**src/rtl/div_pkg.sv**
```systemverilog
// Shared widths, shift count and FSM encoding for the divider-result BCD converter.
package div_pkg;

  localparam int QW        = 8;
  localparam int RW        = 7;
  localparam int BCD_W     = 12;
  localparam int NDIG      = BCD_W / 4;
  localparam int SHIFT_CNT = 8;
  localparam int CNT_W     = $clog2(SHIFT_CNT);

  typedef enum logic [1:0] {
    IDLE  = 2'b00,
    SHIFT = 2'b01,
    DONE  = 2'b10
  } state_t;

endpackage

```
**src/rtl/bcd_adj3.sv**
```systemverilog
// Double-dabble digit correction: one BCD digit, add 3 when the digit is 5 or more.
module bcd_adj3 (
  input  logic [3:0] digit_i,
  output logic [3:0] digit_o
);

  assign digit_o = (digit_i >= 4'd5) ? (digit_i + 4'd3) : digit_i;

endmodule

```
**src/rtl/div_bcd_out.sv**
```systemverilog
// Converts a divider's quotient/remainder to 3-digit BCD by serial double-dabble.
// Remainder conversion is built only when DIV_BCD_REM_EN is defined; otherwise r_bcd reads 0.
module div_bcd_out
  import div_pkg::*;
(
  input  logic             clk,
  input  logic             reset,
  input  logic [QW-1:0]    quotient,
  input  logic [RW-1:0]    remainder,
  input  logic             valid,
  input  logic             ack,
  output logic [BCD_W-1:0] q_bcd,
  output logic [BCD_W-1:0] r_bcd,
  output logic             busy,
  output logic             done,
  output logic             missed
);

  state_t           state_q, state_d;
  logic             valid_dly_q;
  logic [CNT_W-1:0] cnt_q, cnt_d;
  logic             missed_q, missed_d;
  logic             capture;
  logic             load_ops;
  logic             shift_en;
  logic             finish;

  logic [QW-1:0]    q_bin_q, q_bin_d;
  logic [BCD_W-1:0] q_acc_q, q_acc_d;
  logic [BCD_W-1:0] q_bcd_q, q_bcd_d;
  logic [BCD_W-1:0] q_adj;
  logic [BCD_W-1:0] q_shift;

  // A level-high valid produces a single capture on its rising edge.
  assign capture = valid & ~valid_dly_q;

  always_comb begin
    state_d  = state_q;
    cnt_d    = cnt_q;
    missed_d = missed_q;
    load_ops = 1'b0;
    shift_en = 1'b0;
    finish   = 1'b0;
    case (state_q)
      IDLE: begin
        if (capture) begin
          load_ops = 1'b1;
          cnt_d    = '0;
          state_d  = SHIFT;
        end
      end
      SHIFT: begin
        shift_en = 1'b1;
        cnt_d    = cnt_q + CNT_W'(1);
        if (capture) begin
          missed_d = 1'b1;
        end
        if (cnt_q == CNT_W'(SHIFT_CNT - 1)) begin
          finish  = 1'b1;
          state_d = DONE;
        end
      end
      DONE: begin
        if (capture) begin
          load_ops = 1'b1;
          cnt_d    = '0;
          state_d  = SHIFT;
        end else if (ack) begin
          missed_d = 1'b0;
          state_d  = IDLE;
        end
      end
      default: begin
        state_d = IDLE;
        cnt_d   = '0;
      end
    endcase
  end

  for (genvar gi = 0; gi < NDIG; gi++) begin : g_q_adj
    bcd_adj3 u_q_adj (
      .digit_i (q_acc_q[gi*4 +: 4]),
      .digit_o (q_adj[gi*4 +: 4])
    );
  end

  assign q_shift = {q_adj[BCD_W-2:0], q_bin_q[QW-1]};

  // Visible result changes only when a conversion completes.
  always_comb begin
    q_bin_d = q_bin_q;
    q_acc_d = q_acc_q;
    q_bcd_d = q_bcd_q;
    if (load_ops) begin
      q_bin_d = quotient;
      q_acc_d = '0;
    end else if (shift_en) begin
      q_bin_d = {q_bin_q[QW-2:0], 1'b0};
      q_acc_d = q_shift;
      if (finish) begin
        q_bcd_d = q_shift;
      end
    end
  end

  always_ff @(posedge clk or negedge reset) begin
    if (!reset) begin
      state_q     <= IDLE;
      valid_dly_q <= 1'b0;
      cnt_q       <= '0;
      missed_q    <= 1'b0;
      q_bin_q     <= '0;
      q_acc_q     <= '0;
      q_bcd_q     <= '0;
    end else begin
      state_q     <= state_d;
      valid_dly_q <= valid;
      cnt_q       <= cnt_d;
      missed_q    <= missed_d;
      q_bin_q     <= q_bin_d;
      q_acc_q     <= q_acc_d;
      q_bcd_q     <= q_bcd_d;
    end
  end

`ifdef DIV_BCD_REM_EN
  logic [QW-1:0]    r_bin_q, r_bin_d;
  logic [BCD_W-1:0] r_acc_q, r_acc_d;
  logic [BCD_W-1:0] r_bcd_q, r_bcd_d;
  logic [BCD_W-1:0] r_adj;
  logic [BCD_W-1:0] r_shift;

  for (genvar gi = 0; gi < NDIG; gi++) begin : g_r_adj
    bcd_adj3 u_r_adj (
      .digit_i (r_acc_q[gi*4 +: 4]),
      .digit_o (r_adj[gi*4 +: 4])
    );
  end

  assign r_shift = {r_adj[BCD_W-2:0], r_bin_q[QW-1]};

  always_comb begin
    r_bin_d = r_bin_q;
    r_acc_d = r_acc_q;
    r_bcd_d = r_bcd_q;
    if (load_ops) begin
      r_bin_d = {{(QW-RW){1'b0}}, remainder};
      r_acc_d = '0;
    end else if (shift_en) begin
      r_bin_d = {r_bin_q[QW-2:0], 1'b0};
      r_acc_d = r_shift;
      if (finish) begin
        r_bcd_d = r_shift;
      end
    end
  end

  always_ff @(posedge clk or negedge reset) begin
    if (!reset) begin
      r_bin_q <= '0;
      r_acc_q <= '0;
      r_bcd_q <= '0;
    end else begin
      r_bin_q <= r_bin_d;
      r_acc_q <= r_acc_d;
      r_bcd_q <= r_bcd_d;
    end
  end

  assign r_bcd = r_bcd_q;
`else
  logic unused_rem;
  assign unused_rem = ^remainder;
  assign r_bcd      = '0;
`endif

  assign q_bcd  = q_bcd_q;
  assign busy   = (state_q == SHIFT);
  assign done   = (state_q == DONE);
  assign missed = missed_q;

endmodule
```
**config.mk**
```make
export PLATFORM = ihp-sg13g2
export DESIGN_NAME = div_bcd_out
export DESIGN_NICKNAME = d
export VERILOG_FILES = /design/src/rtl/div_pkg.sv /design/src/rtl/bcd_adj3.sv /design/src/rtl/div_bcd_out.sv
export SDC_FILE = /design/constraint.sdc
export NUM_CORES = 1
export LEC_CHECK = 0
export BUFFER_PORTS_ARGS = -buffer_cell sg13g2_buf_4
export CAP_MARGIN = 20
export CORE_AREA = 20 20 105 108
export CTS_CLUSTER_DIAMETER = 60
export DETAILED_ROUTE_END_ITERATION = 7
export DIE_AREA = 0 0 125 128
export PLACE_DENSITY = 0.79
export SLEW_MARGIN = 10
export SYNTH_ARGS = -nofsm -noshare
export SYNTH_HDL_FRONTEND = slang
export SYNTH_SLANG_ARGS = --single-unit
```
**constraint.sdc**
```tcl
create_clock -name clk -period 1 [get_ports clk]
set_clock_uncertainty 0.05 [all_clocks]
set_input_delay 0.2 -clock clk [delete_from_list [all_inputs] [get_ports clk]]
set_output_delay 0.2 -clock clk [all_outputs]
set_load 0.05 [all_outputs]
```
==> impl_metrics.yaml, run 1 <==
sta:
  worstMarginPinSlew_ps: 162
  layout_min_cycle_time_ps: 986
  fmax_mhz: 1010
  rsz0062_at_grt: "yes"
  timing.final.crit_share_pct: 98.6
  drv_slew: 0
  relSlewSlack_pct: 93.5
  setup_tns_ps: 0
  setup_viol: 0
  drv_fanout: 0
  hold_violations: 0
  fin_worst_hold_slack_ps: 85.9
logic_synthesis:
  synth-xor-area-share_pct: 1.28
  ys_types: 28
  synthCells: 196
  synth_comb_area_leader: "compound AO/OA/AOI/OAI gates"
  synth-seq-cells: 39
  synth.area.mux_share_pct: 2.67
  synth_area_sq_mm: 0.00340
  synth_compound_area_share_pct: 17.1
  yosys.area_share.simple_pct: 14.9
  synth-warning-count: 1
  ys_seq_area_share_pct: 56.3
  syn_avg_cell_area_sq_um: 17.3
  synthFlopType: "dfrbpq_1"
worst_setup_path:
  reg2reg_from: "state_q[1]"
  critPathLaunchType: "register"
  cp.arrival_ps: 1050
  rr_endpoint: "q_acc_q[1]"
  path_max_fanout: 5
  rr_worst_depth: 7
  end_kind: "register"
  cp-startpoint: "state_q[1]"
  critical_path_class: "register to register"
  rrSetupSlack_ps: 10
  worstPathRequired_ps: 1060
  cp-endpoint: "q_acc_q[1]"
power:
  worst_ir_drop_vdd_uv: 9660
  swShare_pct: 30.5
  comb_power_share_pct: 35.7
  leakagePower_nw: 207
  power_density_mw_per_mm2: 1470
  p_switching_w: 0.00188
  pwr-share-clk_pct: 10.9
  internal_power_w: 0.00426
  seqPwrFrac_pct: 53.4
finish:
  multi_input_area_sq_mm: 0.00123
  syn2layout_area_growth_pct: 23.0
  drive_gt1_share_pct: 22.2
  seq_area_sq_mm: 0.00191
  layout.nets: 277
  num_antenna_cells: 0
  fillers: 371
  final_cells: 257
place:
  dpl.cell_count: 240
  port_buffers: 26
  hpwl_um: 4310
  gp_congestion: 0.519
grt:
  antenna_found_initial: 0
  grt_usage_pct: 5.09
  grt_pass1_vias: 1455
  grtUsagemetal2_pct: 12.4
  grt_max_degree: 9
  grt_pass1_wl_um: 8810
  overflow: 0
  grtUsagemetal4_pct: 0
  grtUsagemetal3_pct: 8.48
  top_usage_layer: "Metal2"
cts:
  clock_path_buffers: 2
  cts_tree: "built"
  clock_latency_ps: 230
  cts_inserted_buffers: 9
  clk_pin_slew_ps: 40
  htree_levels: 3
  cts-root-buf: "buf_4"
  numClockSinks: 39
floorplanning:
  rows: 22
  core_area_sq_mm: 0.00703
  ioPinCount: 46
  die_area_sq_mm: 0.0160
  die_y_um: 128
  initial_core_util_pct: 48.3
  taps: 0
  dieWidth_um: 125
hold_path:
  min_path_cells: 3
  hp-class: "primary input to register"
route:
  first_pass_iters: 4
  num_vias: 1453
  drt-wirelength-per-cell_um: 22.2
  drc: 0
  vias_per_cell: 5.65
  first_iter_violations: 105
  wl_um: 5720
  ant_nets: 0
flow_run:
  maxCapViolCount: 0
outcome:
  status: "complete, no violations"
-- Yosys cell counts (2+ instances only) --
cell	number	share of area, %
dfrbpq_1	39	56
nand2_1	38	8.1
o21ai_1	38	10
buf_1	13	2.8
a22oi_1	10	3.2
a21o_1	6	2.2
nor2_1	6	1.3
inv_1	5	0.80
mux2_1	5	2.7
a21oi_1	4	1.1
nand2b_1	4	1.1
nor3_1	4	1.1
buf_2	3	0.80
nand3_1	3	0.80
buf_4	2	0.85
nand3b_1	2	0.75
nor2b_1	2	0.53
xnor2_1	2	0.85
-- worst min-delay path by stage --
stage / from / endpoint / slack, ps
floorplan: valid / valid_dly_q / 180
global placement: q_bcd[8] / q_bcd[8] / 220
detailed placement: q_bin_q[5] / q_bin_q[5] / 230
CTS: valid / valid_dly_q / 8
global route: quotient[0] / q_bin_q[0] / 70
finish: quotient[0] / q_bin_q[0] / 90
-- critical path, cell delays in order, from the launching register on --
cell and delay [ps]:
dfrbpq_2 180, nand2b_2 120, inv_4 40, buf_16 70, buf_1 120, nand3b_1 120, nand2b_1 60, a21o_1 100
-- state kept, by name, summed over array words and instances, names as in the netlist --
signal       count
valid_dly_q      1
state_q          2
cnt_q            3
q_bin_q          8
q_acc_q         12
q_bcd           12
missed           1
-- layer usage --
layer	share of wire [%]	wire (um)
Metal2	53	3020
Metal3	46	2620
Metal4	1.4	78
Metal5	0	0
-- placed cells by master (no fill, tap or decap), types with 2 or more instances in the layout --
| cell type | n |
|---|---|
| buf_16 | 2 |
| xnor2_1 | 2 |
| nor2_1 | 6 |
| a21oi_1 | 4 |
| buf_1 | 19 |
| mux2_1 | 5 |
| nor3_1 | 4 |
| nand3b_1 | 2 |
| a21o_1 | 6 |
| tielo | 12 |
| buf_8 | 3 |
| a22oi_1 | 10 |
| dfrbpq_2 | 2 |
| buf_2 | 9 |
| buf_4 | 35 |
| dfrbpq_1 | 37 |
| nand2_1 | 38 |
| nand2b_1 | 4 |
| o21ai_1 | 38 |
| nand3_1 | 3 |
| inv_1 | 6 |
-- metrics by stage --
| stage | total power, W | area (sq um) | setup slack (ps) | utilization, % |
|---|---|---|---|---|
| after floorplan | 0.00463 | 3480 | 26.2 | - |
| after global placement | 0.00522 | 3880 | 14.6 | 55.2 |
| after detailed placement | 0.00528 | 3880 | -33.2 | 55.2 |
| after CTS | 0.00608 | 4090 | -4.69 | 58.2 |
| after global routing | 0.00646 | 4180 | -36.5 | 59.5 |
| final | 0.00614 | 4180 | 13.5 | 59.5 |
-- cell type report --
cell class,instances,area share (%)
Sequential cell,39,45.8
Tie cell,12,2.09
Clock inverter,1,0.130
Timing Repair Buffer,60,18.5
Clock buffer,9,3.13
Inverter,6,0.912
Multi-Input combinational cell,130,29.4
-- cell families (layout without fill, tap and decap cells) --
| logic type | Yosys count | in the layout |
|---|---|---|
| xor gates and xnor gates | 3 | 3 |
| and+or+nand+nor | 63 | 63 |
| muxes | 5 | 5 |
| other | 1 | 12 |
| buffers and inverters | 26 | 76 |
| DFF | 39 | 39 |
| AOI/OAI and AO/OA | 59 | 59 |
-- repair_timing --
| item | CTS | global route |
|---|---|---|
| hold buffers | 0 | 1 |
| endpoints found under the hold margin | 0 | 1 |
| pin swaps | 1 | 1 |
| gates resized for setup | 7 | 12 |
| setup buffers | 1 | 5 |
| gates cloned | 0 | 0 |
| endpoints found under the setup margin | 2 | 25 |
-- power by group through the flow --
stage               Sequential [W]  Clock, W  Combinational, W
finish                     0.00328  0.000672           0.00219
global route               0.00334  0.000744           0.00238
CTS                        0.00328  0.000692           0.00211
detailed placement         0.00330         0           0.00199
global placement           0.00329         0           0.00193
floorplan                  0.00356         0           0.00108
(Power assumes the default switching activity.)
==> inputs of run 2 (changes only) <==
--- a/config.mk
+++ b/config.mk
@@ -7,11 +7,12 @@
 export LEC_CHECK = 0
 export BUFFER_PORTS_ARGS = -buffer_cell sg13g2_buf_4
 export CAP_MARGIN = 20
-export CORE_AREA = 20 20 105 108
+export CORE_AREA = 20 20 104 107
+export CTS_BUF_LIST = sg13g2_buf_8
 export CTS_CLUSTER_DIAMETER = 60
 export DETAILED_ROUTE_END_ITERATION = 7
-export DIE_AREA = 0 0 125 128
-export PLACE_DENSITY = 0.79
+export DIE_AREA = 0 0 124 127
+export PLACE_DENSITY = 0.8
 export SLEW_MARGIN = 10
 export SYNTH_ARGS = -nofsm -noshare
 export SYNTH_HDL_FRONTEND = slang
==> impl_metrics.yaml, run 2 (synthesized netlist as in run 1, its figures left out) <==
sta:
  rsz0062_at_grt: "yes"
  setup_slack_ps: 29.7
  setup_viol: 0
  relSlewSlack_pct: 91.5
  drv_slew: 0
  worstMarginPinSlew_ps: 213
  hold_violations: 0
  fmax_mhz: 1030
  setup_tns_ps: 0
  timing.final.crit_share_pct: 97.0
  layout_min_cycle_time_ps: 970
  drv_fanout: 0
power:
  swShare_pct: 29.6
  p_total_w: 0.00645
  p_switching_w: 0.00191
  internal_power_w: 0.00454
  pwr-share-clk_pct: 16.2
  comb_power_share_pct: 32.8
  leakagePower_nw: 202
  seqPwrFrac_pct: 51.0
  worst_ir_drop_vdd_uv: 10100
  power_density_mw_per_mm2: 1540
cts:
  cts_inserted_buffers: 9
  cts-root-buf: "buf_8"
  numClockSinks: 39
  cts_tree: "built"
  clock_latency_ps: 170
  htree_levels: 3
  clk_pin_slew_ps: 20
  clock_path_buffers: 2
route:
  wl_um: 5690
  ant_nets: 0
  vias_per_cell: 5.66
  first_iter_violations: 82
  num_vias: 1432
  first_pass_iters: 4
  drc: 0
  drt-wirelength-per-cell_um: 22.5
floorplanning:
  initial_core_util_pct: 48.9
  dieWidth_um: 124
  core_area_sq_mm: 0.00695
  rows: 22
  ioPinCount: 46
  taps: 0
  die_y_um: 127
  die_area_sq_mm: 0.0157
worst_setup_path:
  crit_chain: "nand2b_2 -> buf_8 -> or2_2 -> buf_4 -> mux2_1"
  cpMaxStageDelayCell: "dfrbpq_1"
  max_stage_delay_ps: 180
  path_delay_family: "simple AND/OR/NAND/NOR gates"
  path_max_fanout: 5
  critPathLaunchType: "register"
  end_kind: "register"
  cp_num_buf_inv: 2
  critical_path_class: "register to register"
  worstPathRequired_ps: 1000
  cp.arrival_ps: 970
  rrSetupSlack_ps: 30
finish:
  drive_gt1_share_pct: 21.3
  fillers: 364
  layout.nets: 273
  syn2layout_area_growth_pct: 23.6
  multi_input_area_sq_mm: 0.00123
  layout_common_cells: "38 x nand2_1, 38 x o21ai_1, 38 x dfrbpq_1"
  seq_area_sq_mm: 0.00191
  num_antenna_cells: 0
place:
  gp_congestion: 0.515
  port_buffers: 26
  place_ws_ps: -1.31
  hpwl_um: 4450
grt:
  top_usage_layer: "Metal2"
  grtUsagemetal4_pct: 0
  grt_pass1_wl_um: 9170
  antenna_found_initial: 0
  overflow: 0
  grt_usage_pct: 5.34
  grtUsagemetal3_pct: 8.29
  grt_max_degree: 9
  grtUsagemetal2_pct: 13.9
  grt_pass1_vias: 1508
flow_run:
  maxCapViolCount: 0
hold_path:
  hp-class: "primary input to register"
outcome:
  status: "complete, no violations"
[run 2: changes by cell type in the layout (fill, tap and decap cells not counted)]
cell	change
nor3_1	-1
buf_4	-8
dfrbpq_2	-1
dlygate4sd3_1	-1
buf_8	+12
buf_2	-5
dfrbpq_1	+1
nor3_2	+1
buf_16	-2
[run 2: repair_timing]
action,CTS,global route
setup endpoints to repair,1,18
setup buffers,1,2
resized for setup,5,8
hold buffers,0,0
pin swaps,0,1
[run 2: per-stage QoR]
step | cell area, sq um | std cells | hold slack (ps) | util (%)
detailed placement | 3880 | 240 | 228 | 55.8
floorplan | 3480 | 207 | 182 | -
CTS | 4130 | 251 | 62.7 | 59.4
global route | 4200 | 253 | 56.0 | 60.4
finish | 4200 | 253 | 74.3 | 60.4
global placement | 3880 | 240 | 224 | 55.8
[run 2: path summary, 6_finish.rpt]
| check | cells past startpoint | end | start |
|---|---|---|---|
| min | 1 | valid_dly_q | valid |
| max | 5 | q_bcd[0] | state_q[1] |
| max in group asynchronous | 3 | q_acc_q[6] | reset |
| min reg2reg | 2 | q_bcd[10] | q_bcd[10] |
| min in group asynchronous | 1 | q_acc_q[1] | reset |
| max reg2reg | 5 | q_bcd[0] | state_q[1] |
[run 2: power groups by stage]
| stage | logic, W | registers (W) | clock network [W] |
|---|---|---|---|
| final | 0.00211 | 0.00329 | 0.00105 |
| after floorplan | 0.00108 | 0.00356 | 0 |
| after CTS | 0.00205 | 0.00329 | 0.00107 |
| after detailed placement | 0.00199 | 0.00331 | 0 |
| after global routing | 0.00232 | 0.00335 | 0.00113 |
| after global placement | 0.00194 | 0.00328 | 0 |
[run 2: area by class of cell]
class | instances | area share [%]
flip-flops and latches | 39 | 45.6
multi-input cells | 130 | 29.4
repair buffers | 56 | 16.9
clock buffers | 9 | 5.06
tie cells | 12 | 2.08
inverters | 6 | 0.908
clock inverters | 1 | 0.130
[run 2: layer usage]
| layer | share of wire (%) | wire length [um] |
|---|---|---|
| Metal4 | 2.1 | 119 |
| Metal2 | 56 | 3160 |
| Metal5 | 0 | 0 |
| Metal3 | 42 | 2410 |
==> inputs of run 3 (changes only) <==
--- a/config.mk
+++ b/config.mk
@@ -7,12 +7,13 @@
 export LEC_CHECK = 0
 export BUFFER_PORTS_ARGS = -buffer_cell sg13g2_buf_4
 export CAP_MARGIN = 20
-export CORE_AREA = 20 20 104 107
+export CORE_AREA = 20 20 97 100
 export CTS_BUF_LIST = sg13g2_buf_8
 export CTS_CLUSTER_DIAMETER = 60
 export DETAILED_ROUTE_END_ITERATION = 7
-export DIE_AREA = 0 0 124 127
-export PLACE_DENSITY = 0.8
+export DIE_AREA = 0 0 117 120
+export PLACE_DENSITY = 0.9
+export RECOVER_POWER = 50
 export SLEW_MARGIN = 10
 export SYNTH_ARGS = -nofsm -noshare
 export SYNTH_HDL_FRONTEND = slang
==> constraint.sdc (replaced) <==
create_clock -name clk -period 1.2 [get_ports clk]
set_clock_uncertainty 0.05 [all_clocks]
set_input_delay 0.24 -clock clk [delete_from_list [all_inputs] [get_ports clk]]
set_output_delay 0.24 -clock clk [all_outputs]
set_load 0.05 [all_outputs]
==> impl_metrics.yaml, run 3 (synthesized netlist as in run 1, its figures left out) <==
worst_setup_path:
  max_stage_delay_ps: 190
  cp_num_buf_inv: 3
  reg2reg_from: "state_q[1]"
  path_max_fanout: 8
  rr_worst_depth: 6
  path_delay_family: "buffers and inverters"
  crit_chain: "nand2b_2 -> inv_4 -> buf_4 -> buf_4"
  cpMaxStageDelayCell: "dfrbpq_1"
  cp_common_cell: "buf_4"
  cp-startpoint: "state_q[1]"
  critPathLaunchType: "register"
  cp.arrival_ps: 840
  end_kind: "primary output"
  worstPathRequired_ps: 910
  cp.depth: 4
  critical_path_class: "register to primary output"
place:
  hpwl_um: 4240
  port_buffers: 26
  dpl.cell_count: 231
  place_ws_ps: 95.7
  gp_congestion: 0.497
floorplanning:
  die_y_um: 120
  taps: 0
  ioPinCount: 46
  initial_core_util_pct: 58.5
  die_area_sq_mm: 0.0140
  core_area_sq_mm: 0.00581
  dieWidth_um: 117
  rows: 20
cts:
  htree_levels: 3
  clk_pin_slew_ps: 30
  clock_latency_ps: 170
  cts-root-buf: "buf_8"
  clock_path_buffers: 2
  cts_tree: "built"
  cts_inserted_buffers: 9
  ctsHoldBuffers: 0
  numClockSinks: 39
route:
  first_iter_violations: 62
  drt-wirelength-per-cell_um: 22.6
  ant_nets: 0
  wl_um: 5490
  drc: 0
  num_vias: 1409
  vias_per_cell: 5.80
  first_pass_iters: 3
hold_path:
  hold_start: "valid"
  hp-class: "primary input to register"
  min_path_cells: 1
finish:
  fillers: 287
  seq_area_sq_mm: 0.00191
  mostFrequentLayoutCell: "dfrbpq_1"
  syn2layout_area_growth_pct: 16.5
  final_cells: 243
  drive_gt1_share_pct: 14.4
  multi_input_area_sq_mm: 0.00122
  layout.nets: 263
  layout_common_cells: "39 x dfrbpq_1, 38 x nand2_1, 38 x o21ai_1"
  num_antenna_cells: 0
grt:
  grt_max_degree: 9
  antenna_found_initial: 0
  grt_usage_pct: 5.82
  grt_pass1_vias: 1505
  grt_pass1_wl_um: 9170
  overflow: 0
sta:
  setup_slack_ps: 73.8
  setup_tns_ps: 0
  setup_viol: 0
  hold_violations: 0
  relSlewSlack_pct: 91.3
  drv_slew: 0
  fin_worst_hold_slack_ps: 129
  drv_fanout: 0
  worstMarginPinSlew_ps: 219
  timing.final.crit_share_pct: 93.9
  layout_min_cycle_time_ps: 1130
  fmax_mhz: 888
outcome:
  status: "complete, no violations"
power:
  worst_ir_drop_vdd_uv: 6890
  leakagePower_nw: 138
  power_density_mw_per_mm2: 1310
  p_total_w: 0.00517
flow_run:
  maxCapViolCount: 0
run 3: cell types whose count changed in the layout (fill, tap and decap cells not counted), sizes merged:
cell,change
buf,-10
run 3: worst paths after layout:
| check | end | slack, ps |
|---|---|---|
| setup / recovery | busy | 70 |
| hold / removal | valid_dly_q | 130 |
| setup reg to reg | q_acc_q[11] | 170 |
| hold reg to reg | q_bcd[10] | 230 |
| max in group asynchronous | q_bcd[5] | 480 |
| min in group asynchronous | q_bin_q[0] | 340 |
run 3: layer usage:
layer   wire length (um)  vias to the layer above  track usage, %
Metal1                 -                      777               -
Metal2              3060                      626            15.1
Metal3              2410                        6            9.05
Metal4                13                        0               0
Metal5                 0                        -               0
run 3: power by group:
part           total, W  internal (W)  switching [W]
combinational   0.00153      0.000573       0.000958
clock          0.000880      0.000552       0.000328
sequential      0.00275       0.00248       0.000279
total           0.00517       0.00360        0.00156
run 3: layout make-up:
type | instances | area share (%)
tie cells | 12 | 2.20
repair buffers | 46 | 12.2
multi-input cells | 130 | 30.9
flip-flops and latches | 39 | 48.3
clock buffers | 9 | 5.36
clock inverters | 1 | 0.138
inverters | 6 | 0.963
run 3: through the flow:
| step | area, sq um | util, % |
|---|---|---|
| after floorplan | 3480 | - |
| after global placement | 3770 | 64.9 |
| after detailed placement | 3770 | 64.9 |
| after CTS | 3990 | 68.7 |
| after global routing | 3960 | 68.2 |
| final | 3960 | 68.2 |
run 3: what timing repair did:
action,CTS,global route
setup buffers,0,2
endpoints found under the setup margin,0,1
resized for setup,0,1
endpoints found under the hold margin,0,0
